**config.mk**
```make
export PLATFORM = ihp-sg13g2
export DESIGN_NAME = da_fir_bitserial_seq_flat
export DESIGN_NICKNAME = d
export VERILOG_FILES = /design/src/rtl/da_fir_pkg.sv /design/src/rtl/da_fir_bitserial_seq_if.sv /design/src/rtl/da_fir_delay_line.sv /design/src/rtl/da_fir_bitserial_seq.sv /design/src/flat_wrapper.sv
export SDC_FILE = /design/constraint.sdc
export NUM_CORES = 1
export LEC_CHECK = 0
export BUFFER_PORTS_ARGS = -buffer_cell sg13g2_buf_2
export CORE_UTILIZATION = 63
export CTS_BUF_LIST = sg13g2_buf_4 sg13g2_buf_8
export DETAILED_ROUTE_END_ITERATION = 10
export GPL_ROUTABILITY_DRIVEN = 0
export PLACE_DENSITY = 0.85
export SLEW_MARGIN = 20
export SYNTH_ARGS = -nofsm -noshare
export SYNTH_HDL_FRONTEND = slang
export SYNTH_SLANG_ARGS = --single-unit
```
**constraint.sdc**
```tcl
create_clock -name clk -period 6 [get_ports clk]
set_clock_uncertainty 0.2 [all_clocks]
set_input_delay 1.2 -clock clk [delete_from_list [all_inputs] [get_ports clk]]
set_output_delay 1.2 -clock clk [all_outputs]
set_load 0.05 [all_outputs]
```
**src/rtl/da_fir_pkg.sv**
```systemverilog
// Shared types and default sizing for the bit-serial distributed-arithmetic FIR sequencer.
package da_fir_pkg;

  typedef enum logic [1:0] {
    IDLE  = 2'd0,
    ITER  = 2'd1,
    DRAIN = 2'd2,
    DONE  = 2'd3
  } state_e;

  localparam int TAPS_DEF     = 16;
  localparam int DATA_W_DEF   = 16;
  localparam int SUM_W_DEF    = 20;
  localparam int PIPE_LAT_DEF = 2;

  // Accumulator must hold a SUM_W partial sum shifted by up to DATA_W-1 planes.
  function automatic int acc_width(input int sum_w, input int data_w);
    return sum_w + data_w;
  endfunction

endpackage

```
**src/rtl/da_fir_bitserial_seq_if.sv**
```systemverilog
// Sample, LUT and result handshakes of the DA FIR sequencer; master drives samples, sums and out_ready.
interface da_fir_bitserial_seq_if #(
  parameter int TAPS   = da_fir_pkg::TAPS_DEF,
  parameter int DATA_W = da_fir_pkg::DATA_W_DEF,
  parameter int SUM_W  = da_fir_pkg::SUM_W_DEF
);
  import da_fir_pkg::*;

  localparam int ACC_W = acc_width(SUM_W, DATA_W);

  logic                     in_valid;
  logic                     in_ready;
  logic signed [DATA_W-1:0] in_data;
  logic                     addr_valid;
  logic [TAPS-1:0]          lut_addr;
  logic                     sum_valid;
  logic signed [SUM_W-1:0]  sum_data;
  logic                     out_valid;
  logic                     out_ready;
  logic signed [ACC_W-1:0]  out_data;
  logic                     busy;
  logic                     err;

  modport master (
    output in_valid, in_data, sum_valid, sum_data, out_ready,
    input  in_ready, addr_valid, lut_addr, out_valid, out_data, busy, err
  );

  modport slave (
    input  in_valid, in_data, sum_valid, sum_data, out_ready,
    output in_ready, addr_valid, lut_addr, out_valid, out_data, busy, err
  );

endinterface

```
**src/rtl/da_fir_delay_line.sv**
```systemverilog
// TAPS-deep sample shift register; presents one bit-plane (bit bit_idx of every tap) per cycle.
module da_fir_delay_line
  import da_fir_pkg::*;
#(
  parameter int TAPS   = TAPS_DEF,
  parameter int DATA_W = DATA_W_DEF,
  parameter int BIT_W  = $clog2(DATA_W_DEF)
) (
  input  logic              clk,
  input  logic              clear,
  input  logic              shift_en,
  input  logic [DATA_W-1:0] din,
  input  logic [BIT_W-1:0]  bit_idx,
  output logic [TAPS-1:0]   plane
);

  logic [DATA_W-1:0] taps [TAPS];

  // Tap 0 holds the newest sample; the oldest tap falls off the end.
  always_ff @(posedge clk) begin
    if (clear) begin
      for (int k = 0; k < TAPS; k++) taps[k] <= '0;
    end else if (shift_en) begin
      taps[0] <= din;
      for (int k = 1; k < TAPS; k++) taps[k] <= taps[k-1];
    end
  end

  always_comb begin
    plane = '0;
    for (int k = 0; k < TAPS; k++) plane[k] = taps[k][bit_idx];
  end

endmodule

```
**src/rtl/da_fir_bitserial_seq.sv**
```systemverilog
// Bit-serial DA FIR sequencer: issues LSB-first LUT addresses, shift-accumulates the returned
// partial sums (sign plane subtracted) and hands the result downstream.
module da_fir_bitserial_seq #(
  parameter int TAPS     = da_fir_pkg::TAPS_DEF,
  parameter int DATA_W   = da_fir_pkg::DATA_W_DEF,
  parameter int SUM_W    = da_fir_pkg::SUM_W_DEF,
  parameter int PIPE_LAT = da_fir_pkg::PIPE_LAT_DEF
) (
  input logic                   clk,
  input logic                   rst,
  da_fir_bitserial_seq_if.slave bus
);
  import da_fir_pkg::*;

  localparam int ACC_W = acc_width(SUM_W, DATA_W);
  localparam int BIT_W = $clog2(DATA_W);

  state_e                  state;
  logic [BIT_W-1:0]        bit_cnt;
  logic signed [ACC_W-1:0] acc;
  logic                    in_ready_q;
  logic                    addr_valid_q;
  logic                    out_valid_q;
  logic                    busy_q;
  logic                    err_q;
  logic [PIPE_LAT-1:0]     exp_vld;
  logic [BIT_W-1:0]        exp_bit [PIPE_LAT];
  logic [PIPE_LAT-1:0]     drop_vld;
  logic [TAPS-1:0]         plane;
  logic                    accept;
  logic                    expected;
  logic                    last_bit;
  logic                    discard;
  logic signed [ACC_W-1:0] sum_ext;
  logic signed [ACC_W-1:0] sum_weighted;

  assign accept       = bus.in_valid && in_ready_q;
  assign expected     = exp_vld[PIPE_LAT-1];
  assign discard      = drop_vld[PIPE_LAT-1];
  assign last_bit     = (exp_bit[PIPE_LAT-1] == BIT_W'(DATA_W-1));
  assign sum_ext      = {{(ACC_W-SUM_W){bus.sum_data[SUM_W-1]}}, bus.sum_data};
  assign sum_weighted = sum_ext << exp_bit[PIPE_LAT-1];

  da_fir_delay_line #(
    .TAPS   (TAPS),
    .DATA_W (DATA_W),
    .BIT_W  (BIT_W)
  ) u_delay_line (
    .clk      (clk),
    .clear    (rst),
    .shift_en (accept),
    .din      (bus.in_data),
    .bit_idx  (bit_cnt),
    .plane    (plane)
  );

  always_ff @(posedge clk) begin
    if (rst) begin
      state        <= IDLE;
      bit_cnt      <= '0;
      in_ready_q   <= 1'b1;
      addr_valid_q <= 1'b0;
      out_valid_q  <= 1'b0;
      busy_q       <= 1'b0;
    end else begin
      unique case (state)
        IDLE: begin
          if (accept) begin
            state        <= ITER;
            bit_cnt      <= '0;
            in_ready_q   <= 1'b0;
            addr_valid_q <= 1'b1;
            busy_q       <= 1'b1;
          end
        end
        ITER: begin
          if (bit_cnt == BIT_W'(DATA_W-1)) begin
            state        <= DRAIN;
            addr_valid_q <= 1'b0;
          end else begin
            bit_cnt <= bit_cnt + BIT_W'(1);
          end
        end
        DRAIN: begin
          // The sign-plane sum is accumulated on this same edge, so acc is final in DONE.
          if (expected && last_bit) begin
            state       <= DONE;
            out_valid_q <= 1'b1;
          end
        end
        DONE: begin
          if (bus.out_ready) begin
            state       <= IDLE;
            out_valid_q <= 1'b0;
            busy_q      <= 1'b0;
            in_ready_q  <= 1'b1;
          end
        end
        default: state <= IDLE;
      endcase
    end
  end

  always_ff @(posedge clk) begin
    if (rst) begin
      exp_vld <= '0;
      for (int i = 0; i < PIPE_LAT; i++) exp_bit[i] <= '0;
      acc   <= '0;
      err_q <= 1'b0;
    end else begin
      exp_vld[0] <= addr_valid_q;
      exp_bit[0] <= bit_cnt;
      for (int i = 1; i < PIPE_LAT; i++) begin
        exp_vld[i] <= exp_vld[i-1];
        exp_bit[i] <= exp_bit[i-1];
      end
      if (accept) begin
        acc <= '0;
      end else if (bus.sum_valid && expected) begin
        acc <= last_bit ? (acc - sum_weighted) : (acc + sum_weighted);
      end
      if ((bus.sum_valid && !expected && !discard) || (expected && !bus.sum_valid)) begin
        err_q <= 1'b1;
      end
    end
  end

  // Remembers which sums were still in flight when reset hit, so their late returns are
  // silently dropped instead of flagging a protocol error.
  always_ff @(posedge clk) begin
    drop_vld[0] <= rst && addr_valid_q;
    for (int i = 1; i < PIPE_LAT; i++) begin
      drop_vld[i] <= drop_vld[i-1] || (rst && exp_vld[i-1]);
    end
  end

  assign bus.in_ready   = in_ready_q;
  assign bus.addr_valid = addr_valid_q;
  assign bus.lut_addr   = addr_valid_q ? plane : '0;
  assign bus.out_valid  = out_valid_q;
  assign bus.out_data   = acc;
  assign bus.busy       = busy_q;
  assign bus.err        = err_q;

endmodule

```
**src/flat_wrapper.sv**
```systemverilog
// flat-port wrapper written by rule: the top's interface ports become plain ports
module da_fir_bitserial_seq_flat import da_fir_pkg::*;
#(
  parameter int TAPS     = da_fir_pkg::TAPS_DEF,
  parameter int DATA_W   = da_fir_pkg::DATA_W_DEF,
  parameter int SUM_W    = da_fir_pkg::SUM_W_DEF,
  parameter int PIPE_LAT = da_fir_pkg::PIPE_LAT_DEF
)
  (clk, rst, bus_in_valid, bus_in_data, bus_sum_valid, bus_sum_data, bus_out_ready, bus_in_ready, bus_addr_valid, bus_lut_addr, bus_out_valid, bus_out_data, bus_busy, bus_err);
  da_fir_bitserial_seq_if #(.TAPS(TAPS), .DATA_W(DATA_W), .SUM_W(SUM_W)) bus_i ();
  input logic clk;
  input logic rst;
  input wire logic [$bits(bus_i.in_valid)-1:0] bus_in_valid;
  input wire logic [$bits(bus_i.in_data)-1:0] bus_in_data;
  input wire logic [$bits(bus_i.sum_valid)-1:0] bus_sum_valid;
  input wire logic [$bits(bus_i.sum_data)-1:0] bus_sum_data;
  input wire logic [$bits(bus_i.out_ready)-1:0] bus_out_ready;
  output wire logic [$bits(bus_i.in_ready)-1:0] bus_in_ready;
  output wire logic [$bits(bus_i.addr_valid)-1:0] bus_addr_valid;
  output wire logic [$bits(bus_i.lut_addr)-1:0] bus_lut_addr;
  output wire logic [$bits(bus_i.out_valid)-1:0] bus_out_valid;
  output wire logic [$bits(bus_i.out_data)-1:0] bus_out_data;
  output wire logic [$bits(bus_i.busy)-1:0] bus_busy;
  output wire logic [$bits(bus_i.err)-1:0] bus_err;
  assign bus_i.in_valid = bus_in_valid;
  assign bus_i.in_data = bus_in_data;
  assign bus_i.sum_valid = bus_sum_valid;
  assign bus_i.sum_data = bus_sum_data;
  assign bus_i.out_ready = bus_out_ready;
  assign bus_in_ready = bus_i.in_ready;
  assign bus_addr_valid = bus_i.addr_valid;
  assign bus_lut_addr = bus_i.lut_addr;
  assign bus_out_valid = bus_i.out_valid;
  assign bus_out_data = bus_i.out_data;
  assign bus_busy = bus_i.busy;
  assign bus_err = bus_i.err;
  da_fir_bitserial_seq #(.TAPS(TAPS), .DATA_W(DATA_W), .SUM_W(SUM_W), .PIPE_LAT(PIPE_LAT)) u_core (.clk(clk), .rst(rst), .bus(bus_i));
endmodule
```
* Word-level counts from Yosys, hierarchy flattened
Memory sizes are Yosys's and may differ from the RTL's.
Cells that the tools add are included.
** Word-level totals
- Flip-flop bits (word level) :: 51
- Bits in writable memories :: 264
- Bits of input ports :: 41
- Memories kept :: 2
** Memory list
- u_core.u_delay_line.taps :: depth 16, bits a word 16, read ports 16, clocked after Yosys merged registers in 0, write ports 16, RTL line da_fir_delay_line.sv:17 : logic [DATA_W-1:0] taps [TAPS];
- u_core.exp_bit :: depth 2, bits a word 4, read ports 2, clocked after Yosys merged registers in 0, write ports 2, RTL line da_fir_bitserial_seq.sv:27 : logic [BIT_W-1:0] exp_bit [PIPE_LAT];
** Cells by class
- Add/subtract/negate cells :: 3
- $lt $le $gt $ge :: 1
- Eq/ne operators :: 10
- Shift operators :: 1
- Muxes and demuxes :: 76
- Bitwise operators :: 18
- Reduce and logical (&&, ||, !) cells :: 23
** Operators by type and width (count)
- $mux 16 :: 17
- $bmux 1 s4 :: 16
- $add 36x36->36 :: 1
- $mux 36 :: 1
- $shl 36x4->36 :: 1
- $sub 36x36->36 :: 1
- $mux 1 :: 28
- $or 1x1->1 :: 18
- $mux 4 :: 4
- $reduce_and 3->1 :: 4
- $eq 4x4->1 const B :: 2
- $logic_and 1x1->1 :: 8
- $mux 2 :: 4
- $pmux 1 s2 :: 4
- $pmux 2 s4 :: 1
- $pmux 4 s2 :: 1
- $ne 2x1->1 const B :: 3
- $reduce_bool 2->1 :: 3
- $lt 4x5->1 const B :: 1
- $add 4x1->4 const B :: 1
- $eq 2x2->1 const B :: 2
- $ne 2x2->1 const B :: 2
- $reduce_and 4->1 :: 1
- $logic_not 1->1 :: 3
- 4 further kinds :: 5

* Logic depth before layout (Yosys ltp)
Gate-level depths: netlist (run 1).
- Depth in word-level cells :: 5
- Gate-level depth with buffers :: 30
- Mapped depth without buffers :: 21

* Modules after synthesis
A second synthesis (run 1) with hierarchy kept.
** Unflattened totals
- Cells, all modules :: 2204
- Area total of the unflattened synthesis :: 35937.7 um^2
** Modules (own cells, without submodules)
- da_fir_delay_line :: times used 1, cells each 1248, area an instance 23321.1 um^2, sequential area each 12541.1 um^2
- da_fir_bitserial_seq :: times used 1, cells each 956, area an instance 12616.7 um^2, sequential area each 2890.3 um^2

* Least setup slack after synthesis (run 1)
Ideal clock, no wire load.
- Path kind :: input to register
- Start point :: input bus_sum_data[4]
- End point :: register u_core.acc[35] (netlist: u_core.bus.out_data[35])
- Setup time :: 0.122 ns
- Data arrival time :: 4.282 ns
- Data required time :: 5.678 ns
- Slack :: 1.396 ns
- Cell stages on the path :: 29
- Cells stage by stage :: buf_2 mux2_1 buf_4 mux4_1 buf_4 and2_1 a221oi_1 buf_4 nand2_1 buf_1 a221oi_1 a221oi_1 nor3_1 nand3b_1 buf_1 a221oi_1 nand4_1 nand4_1 and4_2 a21oi_2 or4_1 buf_4 o21ai_1 buf_8 nand4_1 nand3_1 mux2_1 xnor2_1 nor2_1
** On the way
- Longest elaborated chain between the ends :: 3
- Elaborated cells between the ends (all ways) :: 4
- Classes of those cells :: 2 x add/sub; 1 x shift; 1 x mux
** RTL lines
- from (decl) :: RTL line flat_wrapper.sv:16 : input wire logic [$bits(bus_i.sum_data)-1:0] bus_sum_data;
- $shl 36x4->36 * :: RTL line da_fir_bitserial_seq.sv:42 : assign sum_weighted = sum_ext << exp_bit[PIPE_LAT-1];
- $add 36x36->36 / $sub 36x36->36 (equally long branches) :: RTL line da_fir_bitserial_seq.sv:120 : acc <= last_bit ? (acc - sum_weighted) : (acc + sum_weighted);
- $mux 36 * :: RTL line da_fir_bitserial_seq.sv:120
- to (signal assigned) :: RTL line da_fir_bitserial_seq.sv:120
- to (decl) :: RTL line da_fir_bitserial_seq.sv:20 : logic signed [ACC_W-1:0] acc;
Every way passes the cells marked *; elsewhere a longest branch is shown, timed or not.
A chain may end at the register's enable or synchronous reset.

* Worst setup path in the final report (run 1)
- Start point :: input bus_sum_data[2]
- End point :: register u_core.acc[33] (netlist: u_core.bus.out_data[33])
Same word-level chain as after synthesis.

==> qor.csv, run 1 <==
stage,metric,value,unit
timing,finalCriticalPeriod,5200,ps
critical_path,cp_top_family,simple AND/OR/NAND/NOR gates,
yosys,yosysWarnings,1,
critical_path,crit_path_top_delay_cell,a221oi_1,
clocking,ctsResizeCount,0,
route,firstDrtPassIters,5,
clocking,cts_tree,built,
critical_path,timing.rr.end,u_core.bus.out_data[33],
grt,grt_pass1_vias,16688,
critical_path,cp-start-kind,input pin,
yosys,synth_seq_cells,315,
clocking,cts.clk_slew.worst_paths,40,ps
grt,grt_pass1_wl,109000,um
timing,max_slew.worst_pin.slew,683,ps
floorplanning,io-pin-count,98,
critical_path,reg2reg_slack,970,ps
route,vias_per_cell,6.29,
clocking,htreeDepth,3,
floorplanning,rows,62,
timing,clock.fmax,0.192,GHz
yosys,synth_cells,2313,
place,numPortBuffers,97,
critical_path,cp-startpoint,bus_sum_data[2],
final_layout,instances_no_fill,2723,
critical_path,cp-end-kind,flop,
critical_path,worstRegToRegCells,24,
critical_path,path_buf_inv,1,
yosys,syn_area,36100,um^2
timing,max_slew_margin,72.8,%
job,drv_cap,0,
critical_path,slowest_delay,420,ps
critical_path,path_class,in -> reg,
yosys,yosysSeqAreaShare,42.7,%
critical_path,crit_arrival,5170,ps
route,wl,67600,um
grt,grt_max_degree,9,
floorplanning,die_h,275,um
clocking,clock_latency,290,ps
route,wl_per_cell,24.8,um
critical_path,crit_chain,"buf_2, mux2_1, a22oi_1, nand3_1, a221oi_1, nand2_1, a221oi_1, a221oi_1, nor3_1, nand3b_1, a221oi_1, nand4_1, nand4_1, and4_2, a21oi_2, or4_1, o21ai_1, nand4_1, nand3_1, xnor2_1, or3_1, a21oi_2",
yosys,synth.distinct_cells,39,
yosys,synthFlopType,dfrbpq_1,
route,initialDrtViolationCount,1382,
floorplanning,core,56000,um^2
route,ant_nets,0,
clocking,cts_setup_buffers,0,
final_layout,drive_above_1_share,5.91,%
route,vias,17123,
grt,grt_use_total,11.5,%
clocking,root_buffer,buf_8,
critical_path,endpoint,u_core.bus.out_data[33],
timing,setup_violations,0,
final_layout,syn2layout_area_growth,9.99,%
min_path,hp-class,reg -> reg,
final_layout,antennaDiodeCount,0,
grt,overflow,0,
timing,finalSetupTns,0,ps
route,route.detailed.drc,0,
yosys,avgSynthCellArea,15.6,um^2
power_and_ir_drop,p_per_area,113,nW/um^2
floorplanning,start_util,64.5,%
critical_path,crit_fanout,8,
timing,fin_crit_sh,86.6,%
final_layout,n_fill_cell,2640,
place,dp.cells,2672,
outcome,status,completed,
timing,drv_slew,0,
floorplanning,tap_cells,0,
place,dp_hpwl,53300,um
critical_path,crit_cells,22,
timing,finalHoldViolations,0,
clocking,ctsHoldBuffers,0,
critical_path,cp.required,5970,ps
clocking,clock-sinks,315,
floorplanning,fp.dieW,275,um
power_and_ir_drop,vdd_drop_max,0.00257,V
clocking,clock_path_buffers,3,
power_and_ir_drop,leakagePower,1.19,uW
critical_path,r2r-start,u_core.exp_bit[0][4],
clocking,numCtsBuffers,49,
timing,drv_fanout,0,
final_layout,final_nets,2764,
floorplanning,die-area,75400,um^2
critical_path,critPathMostFrequentCell,a221oi_1,
grt,antenna_found_initial,0,
timing,rsz0062_at_grt,false,
final_layout,final_core_utilization,71.0,%
logic make-up after synthesis:
logic type,after synthesis,share of synthesized area (%)
AND/OR/NAND/NOR,970,21.4
AO/OA/AOI/OAI,486,13.0
flip-flops,315,42.7
buffers and inverters,306,6.91
multiplexers,149,12.5
XOR/XNOR,86,3.45
other,1,0.0201
flip-flops by register name, indices dropped and copies added, names as in the netlist:
| register | flops |
|---|---|
| u_core.bus.addr_valid | 1 |
| u_core.bus.err | 1 |
| u_core.state | 2 |
| u_core.bus.busy | 1 |
| u_core.u_delay_line.taps | 256 |
| u_core.exp_vld | 2 |
| u_core.bus.out_data | 36 |
| u_core.bus.out_valid | 1 |
| u_core.exp_bit | 8 |
| u_core.bit_cnt | 4 |
| u_core.bus.in_ready | 1 |
| u_core.drop_vld | 2 |
power breakdown:
part           internal, uW  switching [uW]
logic                   189             267
registers              2870            18.3
clock network           615             515
total                  3680             801
cells in the mapped netlist, types with 25 or more instances:
| cell | instances | share of area (%) |
|---|---|---|
| mux2_1 | 58 | 2.9 |
| nand3_1 | 30 | 0.75 |
| a221oi_1 | 31 | 1.2 |
| buf_1 | 209 | 4.2 |
| inv_1 | 46 | 0.69 |
| a21oi_1 | 334 | 8.4 |
| xnor2_1 | 69 | 2.8 |
| dfrbpq_1 | 315 | 43 |
| nand2_1 | 596 | 12 |
| nor2_1 | 136 | 2.7 |
| mux4_1 | 91 | 9.6 |
| buf_2 | 25 | 0.63 |
| o21ai_1 | 80 | 2.0 |
| and2_1 | 47 | 1.2 |
placed cells by master, fill, tap and decap left out, types with 2 or more instances in the layout:
master	count
a21oi_1	334
a22oi_1	21
nand3_1	30
a21oi_2	3
buf_2	97
nand3b_1	5
tiehi	315
or2_1	20
nor3_2	2
nor2b_1	23
nor2_2	2
a21o_1	16
a221oi_1	31
nor4_2	2
buf_8	50
nand2b_1	21
mux2_1	58
inv_1	46
nand2_1	596
nor3_1	23
o21ai_1	80
or3_1	12
or4_1	5
nand2_2	2
dfrbpq_1	315
and2_1	47
xnor2_1	69
mux4_1	91
and3_1	13
and4_1	7
xor2_1	17
nand4_1	15
nor4_1	8
buf_1	208
nor2_1	136
how the worst min path moves through the flow:
stage	startpoint	to	slack, ps	cells after the start
after floorplan	u_core.exp_bit[0][0]	u_core.exp_bit[0][4]	50	1
after global placement	u_core.exp_bit[0][0]	u_core.exp_bit[0][4]	50	1
after detailed placement	u_core.exp_bit[0][1]	u_core.exp_bit[0][5]	50	1
after CTS	u_core.exp_bit[0][3]	u_core.exp_bit[0][7]	40	1
after global routing	u_core.exp_bit[0][3]	u_core.exp_bit[0][7]	50	1
final	u_core.exp_bit[0][3]	u_core.exp_bit[0][7]	50	1
final cells by class:
type	instances	area (um^2)	area share, %
clock buffers	50	1180	2.97
clock inverters	1	7.26	0.0183
inverters	46	250	0.630
multi-input cells	1691	18200	45.8
flip-flops and latches	315	15400	38.8
tie cells	315	2290	5.75
repair buffers	305	2390	6.01
per-stage QoR:
step           cell area, um^2  hold slack, ps  total power (uW)  setup WS, ps
2_1_floorplan            38400            46.4              3270          1400
3_3_place_gp             38600            48.2              3350           769
3_5_place_dp             38600            49.7              3370           589
4_1_cts                  39700            43.6              4480           892
5_1_grt                  39700            53.6              4600           412
6_report                 39700            53.5              4480           803
routing by layer:
metal	vias to the layer above	global-route usage [%]	routed length, um
Metal2	7743	30.8	36100
Metal4	4	0.668	4500
Metal1	8690	-	-
Metal3	686	16.3	27000
Metal5	-	0	86
Power figures use the tool's default switching activity.
==> run 2, diff against run 1 <==
--- a/config.mk
+++ b/config.mk
@@ -5,12 +5,13 @@
 export SDC_FILE = /design/constraint.sdc
 export NUM_CORES = 1
 export LEC_CHECK = 0
+export ABC_AREA = 1
 export BUFFER_PORTS_ARGS = -buffer_cell sg13g2_buf_2
-export CORE_UTILIZATION = 63
+export CORE_UTILIZATION = 62
 export CTS_BUF_LIST = sg13g2_buf_4 sg13g2_buf_8
 export DETAILED_ROUTE_END_ITERATION = 10
 export GPL_ROUTABILITY_DRIVEN = 0
-export PLACE_DENSITY = 0.85
+export PLACE_DENSITY = 0.84
 export SLEW_MARGIN = 20
 export SYNTH_ARGS = -nofsm -noshare
 export SYNTH_HDL_FRONTEND = slang
==> run 2 against run 1 <==
Area after synthesis decreased by 10%. Combinational power is 55% higher. Highest routed layer unchanged. Critical path type unchanged. Design area down 7.3%. Core utilization up 0.28 points. Critical path depth up 18. Sequential power rose by 2%.
==> qor.csv, run 2 <==
stage,metric,value,unit,change
place,dp.cells,2817,,"was 2,672"
final_layout,instances_no_fill,2867,,"was 2,723"
clocking,cts_tree,built,,unchanged
job,drv_cap,0,,unchanged
critical_path,path_buf_inv,1,,unchanged
yosys,synth_area_leaders,"dfrbpq_1 (48%), o21ai_1 (13%), nand2_1 (11%)",,"was dfrbpq_1 (43%), nand2_1 (12%), mux4_1 (9.6%)"
floorplanning,fp.dieW,264,um,was 275 um
floorplanning,tap_cells,0,,unchanged
min_path,hold-path-cell-count,1,,unchanged
clocking,cts_setup_buffers,0,,unchanged
grt,grt_max_degree,9,,unchanged
place,dpl-instance-area,35700,um^2,"was 38,600 um^2"
route,route.detailed.drc,0,,unchanged
timing,finalHoldViolations,0,,unchanged
clocking,htreeDepth,3,,unchanged
critical_path,crit_cells,40,,was 22
final_layout,syn2layout_area_growth,13.7,%,was 9.99%
critical_path,crit_arrival,4890,ps,was 5170 ps
clocking,clock-sinks,315,,unchanged
grt,grt_use_total,11.5,%,about the same
yosys,avgSynthCellArea,13.7,um^2,was 15.6 um^2
final_layout,n_fill_cell,2527,,"was 2,640"
floorplanning,die-area,69500,um^2,"was 75,400 um^2"
yosys,syn_area,32400,um^2,"was 36,100 um^2"
clocking,ctsHoldBuffers,0,,unchanged
yosys,yosysWarnings,1,,unchanged
critical_path,path_class,in -> reg,,unchanged
critical_path,critPathMostFrequentCell,nand2_2,,was a221oi_1
clocking,clock_latency,290,ps,about the same
power_and_ir_drop,vdd_drop_max,0.00222,V,was 0.00257 V
clocking,cts.clk_slew.worst_paths,40,ps,about the same
grt,grt_pass1_wl,99200,um,"was 109,000 um"
final_layout,final_cell_mix,"nand2_1 (486), o21ai_1 (466), inv_1 (331), dfrbpq_1 (315), tiehi (315)",,"was nand2_1 (596), a21oi_1 (334), dfrbpq_1 (315), tiehi (315), buf_1 (208)"
min_path,hp-class,reg -> reg,,unchanged
final_layout,final_nets,2909,,"was 2,764"
place,numPortBuffers,97,,unchanged
route,vias,16274,,was 17.1k
timing,fin_crit_sh,82.0,%,was 86.6%
grt,grt_pass1_vias,15968,,was 16.7k
floorplanning,io-pin-count,98,,unchanged
yosys,yosysMostFrequentCell,nand2_1,,unchanged
final_layout,final_common_cell,nand2_1,,unchanged
floorplanning,start_util,62.7,%,was 64.5%
clocking,ctsResizeCount,0,,unchanged
yosys,synth_seq_cells,315,,unchanged
clocking,root_buffer,buf_8,,unchanged
timing,drv_fanout,0,,unchanged
critical_path,cp-end-kind,flop,,unchanged
yosys,yosysSeqAreaShare,47.6,%,was 42.7%
route,wl_per_cell,21.5,um,was 24.8 um
floorplanning,core,51700,um^2,"was 56,000 um^2"
critical_path,slowest_delay,200,ps,was 420 ps
route,ant_nets,0,,unchanged
floorplanning,die_h,264,um,was 275 um
final_layout,largest_reg_flops,256,,unchanged
timing,finalCriticalPeriod,4920,ps,was 5200 ps
critical_path,crit_path_top_delay_cell,nand4_1,,was a221oi_1
grt,overflow,0,,unchanged
place,dp_hpwl,48000,um,"was 53,300 um"
yosys,synthFlopType,dfrbpq_1,,unchanged
critical_path,worstRegToRegCells,43,,was 24
timing,max_slew_margin,82.2,%,was 72.8%
timing,rsz0062_at_grt,false,,unchanged
final_layout,final_cell_area,36800,um^2,"was 39,700 um^2"
clocking,numCtsBuffers,49,,unchanged
critical_path,cp_top_family,simple AND/OR/NAND/NOR gates,,unchanged
critical_path,cp-start-kind,input pin,,unchanged
critical_path,cp.required,5970,ps,about the same
route,vias_per_cell,5.68,,was 6.29
clocking,clock_path_buffers,3,,unchanged
outcome,status,completed,,unchanged
timing,setup_violations,0,,unchanged
route,wl,61600,um,"was 67,600 um"
route,firstDrtPassIters,5,,unchanged
timing,max_slew.worst_pin.slew,447,ps,was 683 ps
timing,clock.fmax,0.203,GHz,was 0.192 GHz
yosys,synth_area_leader_cell,dfrbpq_1,,unchanged
power_and_ir_drop,leakagePower,1.09,uW,was 1.19 uW
floorplanning,rows,60,,was 62
route,initialDrtViolationCount,1164,,"was 1,382"
grt,antenna_found_initial,0,,unchanged
yosys,synth.distinct_cells,36,,was 39
critical_path,crit_fanout,4,,was 8
final_layout,drive_above_1_share,6.87,%,was 5.91%
timing,drv_slew,0,,unchanged
timing,finalSetupTns,0,ps,unchanged
yosys,yosysTopAreaCellShare,47.6,%,was 42.7%
yosys,synthTopCellsByCount,"nand2_1 (486), o21ai_1 (466), inv_1 (331)",,"was nand2_1 (596), a21oi_1 (334), dfrbpq_1 (315)"
final_layout,antennaDiodeCount,0,,unchanged
yosys,synth_cells,2372,,"was 2,313"
final_layout,top_register,u_core.u_delay_line.taps,,unchanged
power_and_ir_drop,p_per_area,130,nW/um^2,was 113 nW/um^2
==> run 2: worst register-to-register path, delay by kind of cell (launching register included) <==
kind / cells / stage delay [ps]
simple gates: 40 / 3530
buf+inv: 2 / 220
flops: 1 / 420
compound gates: 1 / 100
==> run 2: cell families (layout without fill, tap and decap cells) <==
group | after synthesis | in the layout | synth area share, %
DFF | 315 | 315 | 47.6
xor gates and xnor gates | 56 | 56 | 2.51
buffers and inverters | 497 | 678 | 9.83
and+or+nand+nor | 793 | 793 | 19.6
other | 1 | 315 | 0.0224
muxes | 7 | 7 | 0.392
AOI/OAI and AO/OA | 703 | 703 | 20.0
==> run 2: area by class of cell <==
type	count	area (um^2)	share of cell area (%)
Sequential cell	315	15400	41.9
Multi-Input combinational cell	1559	13800	37.4
Timing Repair Buffer	292	2300	6.23
Tie cell	315	2290	6.21
Inverter	336	1870	5.08
Clock buffer	49	1160	3.14
Clock inverter	1	10.9	0.0296
==> run 2: per-stage QoR <==
step	utilization (%)	worst slack [ps]	power, uW	hold slack (ps)
after floorplan	-	1470	3470	46.4
after detailed placement	69.0	840	3680	49.1
after global routing	71.2	699	4940	62.1
after CTS	71.2	1150	4780	58.5
after global placement	69.0	1050	3650	48.8
final	71.2	1080	4780	58.2
==> run 2: where the power goes <==
| group | total [uW] | internal (uW) | switching (uW) |
|---|---|---|---|
| Combinational | 708 | 198 | 510 |
| Clock | 1120 | 604 | 515 |
| Sequential | 2950 | 2920 | 33.0 |
| Total | 4780 | 3720 | 1060 |
==> run 2: routing by layer <==
layer	vias to the layer above	wire length [um]	track usage, %
Metal1	8569	-	-
Metal2	7194	33400	30.5
Metal3	509	25100	16.8
Metal4	2	3030	0.211
Metal5	-	13	0
==> run 2: final timing paths <==
kind	endpoint	from	slack, ps
worst max register to register	u_core.bus.out_data[35]	u_core.exp_bit[0][4]	1430
worst max-delay path	u_core.bus.out_data[35]	bus_sum_data[1]	1080
worst min-delay path	u_core.exp_bit[0][4]	u_core.exp_bit[0][0]	60
worst min register to register	u_core.exp_bit[0][4]	u_core.exp_bit[0][0]	60
==> run 3, diff against run 2 <==
==> constraint.sdc (replaced) <==
create_clock -name clk -period 5.01 [get_ports clk]
set_clock_uncertainty 0.2 [all_clocks]
set_input_delay 1.002 -clock clk [delete_from_list [all_inputs] [get_ports clk]]
set_output_delay 1.002 -clock clk [all_outputs]
set_load 0.05 [all_outputs]
==> run 3 against run 2 <==
Routed wire length is essentially flat. Clock power grew 20%. Worst setup slack lost 730 ps. Largest cell class unchanged. Non-clock buffer count shrank 1. Clock-buffer cell count is the same. Critical path depth is the same. Hold slack gained 4.1 ps. Via count grew 0.68%. First-iteration DRC count shrank 12%. Largest power group unchanged. Register-to-register slack lost 940 ps.
==> qor.csv, run 3 (synthesis results as in run 2) <==
stage,metric,value,unit,change
outcome,status,completed,,unchanged
clocking,cts_tree,built,,unchanged
final_layout,final_cell_mix,"nand2_1 (486), o21ai_1 (466), inv_1 (332), dfrbpq_1 (315), tiehi (315)",,"was nand2_1 (486), o21ai_1 (466), inv_1 (331), dfrbpq_1 (315), tiehi (315)"
min_path,hp-class,reg -> reg,,unchanged
final_layout,largest_reg_flops,256,,unchanged
floorplanning,start_util,62.7,%,unchanged
timing,finalCriticalPeriod,4660,ps,
critical_path,cp-start-kind,input pin,,unchanged
place,dp_hpwl,48200,um,"was 48,000 um"
route,metal2Wirelength,33400,um,about the same
job,drv_cap,0,,unchanged
route,vias,16384,,was 16.3k
timing,fin_crit_sh,93.0,%,
final_layout,final_common_cell,nand2_1,,unchanged
clocking,cts.clk_slew.worst_paths,30,ps,was 40 ps
critical_path,crit_path_top_delay_cell,nand4_1,,unchanged
critical_path,worstRegToRegCells,41,,was 43
timing,drv_fanout,0,,unchanged
floorplanning,rows,60,,unchanged
floorplanning,die_h,264,um,unchanged
route,wl_per_cell,21.5,um,about the same
min_path,min_to,u_core.drop_vld[1],,was u_core.exp_bit[0][4]
place,dpl-instance-area,35700,um^2,about the same
grt,grt_pass1_vias,16024,,about the same
clocking,numCtsBuffers,49,,unchanged
timing,rsz0062_at_grt,false,,unchanged
critical_path,cp-end-kind,flop,,unchanged
route,wl_metal4,2900,um,was 3030 um
critical_path,r2r-start,u_core.exp_bit[0][4],,unchanged
timing,drv_slew,0,,unchanged
critical_path,cp.required,4980,ps,was 5970 ps
critical_path,timing.rr.end,u_core.bus.out_data[35],,unchanged
critical_path,crit_arrival,4630,ps,was 4890 ps
timing,clock.fmax,0.215,GHz,
clocking,htreeDepth,3,,unchanged
route,wl_metal3,25300,um,"was 25,100 um"
timing,max_slew_margin,84.1,%,was 82.2%
critical_path,crit_fanout,5,,was 4
floorplanning,die-area,69500,um^2,unchanged
power_and_ir_drop,leakagePower,1.09,uW,about the same
floorplanning,core,51700,um^2,unchanged
min_path,timing.hold.worst.start,u_core.drop_vld[0],,was u_core.exp_bit[0][0]
critical_path,path_class,in -> reg,,unchanged
min_path,hold-path-cell-count,1,,unchanged
route,initialDrtViolationCount,1026,,"was 1,164"
timing,setup_violations,0,,unchanged
floorplanning,io-pin-count,98,,unchanged
clocking,clock_path_buffers,3,,unchanged
final_layout,final_nets,2908,,"was 2,909"
grt,overflow,0,,unchanged
route,vias_per_cell,5.71,,was 5.68
grt,grt_max_degree,9,,unchanged
floorplanning,tap_cells,0,,unchanged
grt,grt_pass1_wl,99400,um,"was 99,200 um"
final_layout,final_core_utilization,71.2,%,about the same
place,numPortBuffers,97,,unchanged
clocking,clock-sinks,315,,unchanged
final_layout,top_register,u_core.u_delay_line.taps,,unchanged
grt,grt_use_total,11.5,%,about the same
route,ant_nets,0,,unchanged
clocking,ctsResizeCount,0,,unchanged
final_layout,syn2layout_area_growth,13.7,%,about the same
route,firstDrtPassIters,5,,unchanged
timing,finalSetupTns,0,ps,unchanged
critical_path,slowest_delay,180,ps,was 200 ps
clocking,root_buffer,buf_8,,unchanged
timing,max_slew.worst_pin.slew,398,ps,was 447 ps
route,route.detailed.drc,0,,unchanged
route,wl,61600,um,about the same
final_layout,final_cell_area,36800,um^2,about the same
critical_path,critPathMostFrequentCell,nand2_2,,unchanged
power_and_ir_drop,p_per_area,155,nW/um^2,was 130 nW/um^2
final_layout,antennaDiodeCount,0,,unchanged
floorplanning,fp.dieW,264,um,unchanged
timing,timing.hold.ws,62.3,ps,was 58.2 ps
clocking,clock_latency,290,ps,about the same
power_and_ir_drop,totalPowerFinal,5730,uW,was 4780 uW
power_and_ir_drop,vdd_drop_max,0.00379,V,was 0.00222 V
final_layout,drive_above_1_share,6.94,%,was 6.87%
final_layout,n_fill_cell,2555,,"was 2,527"
grt,antenna_found_initial,0,,unchanged
critical_path,reg2reg_slack,490,ps,was 1430 ps
timing,finalHoldViolations,0,,unchanged
-- run 3: changes by cell type in the layout (fill, tap and decap cells not counted) --
cell   previous run  this run
buf_1           195       192
buf_2            97        99
inv_1           331       332
-- run 3: where the power goes --
part | total, uW | internal, uW | switching [uW]
combinational | 842 | 238 | 604
clock | 1340 | 724 | 620
sequential | 3540 | 3500 | 41.7
total | 5730 | 4460 | 1270
-- run 3: layout make-up --
class / count / area (um^2) / share of cell area, %
inverters: 336 / 1870 / 5.08
flip-flops and latches: 315 / 15400 / 41.9
multi-input cells: 1559 / 13800 / 37.4
repair buffers: 291 / 2290 / 6.22
tie cells: 315 / 2290 / 6.21
clock buffers: 49 / 1160 / 3.14
clock inverters: 2 / 16.3 / 0.0443
-- run 3: layer usage --
metal | vias to the layer above | global-route usage, % | share of wire, %
Metal1 | 8541 | - | -
Metal2 | 7339 | 30.1 | 54
Metal3 | 498 | 17.2 | 41
Metal4 | 6 | 0.130 | 4.7
Metal5 | - | 0 | 0.029
-- run 3: worst max path at each step --
| stage | start | to |
|---|---|---|
| 2_1_floorplan | bus_sum_data[0] | u_core.bus.out_data[35] |
| 3_3_place_gp | bus_sum_data[1] | u_core.bus.out_data[35] |
| 3_5_place_dp | bus_sum_data[0] | u_core.bus.out_data[35] |
| 4_1_cts | bus_sum_data[0] | u_core.bus.out_data[35] |
| 5_1_grt | bus_sum_data[1] | u_core.bus.out_data[35] |
| 6_report | bus_sum_data[0] | u_core.bus.out_data[35] |
-- run 3: worst max-delay path: cells and delay by family --
kind	cells	cell delay, ps
buffers and inverters	2	130
and+or+nand+nor	35	3030
xor gates and xnor gates	1	170
AOI/OAI and AO/OA	2	260
-- run 3: metrics by stage --
stage	cells	worst slack [ps]
after floorplan	2686	674
after global placement	2815	257
after detailed placement	2815	44.3
after CTS	2866	358
after global routing	2867	36.3
final	2867	352
-- run 3: timing repair --
action	CTS	global route
setup endpoints to repair	0	1
setup buffers	0	1
hold endpoints to repair	0	0
hold buffers	0	0
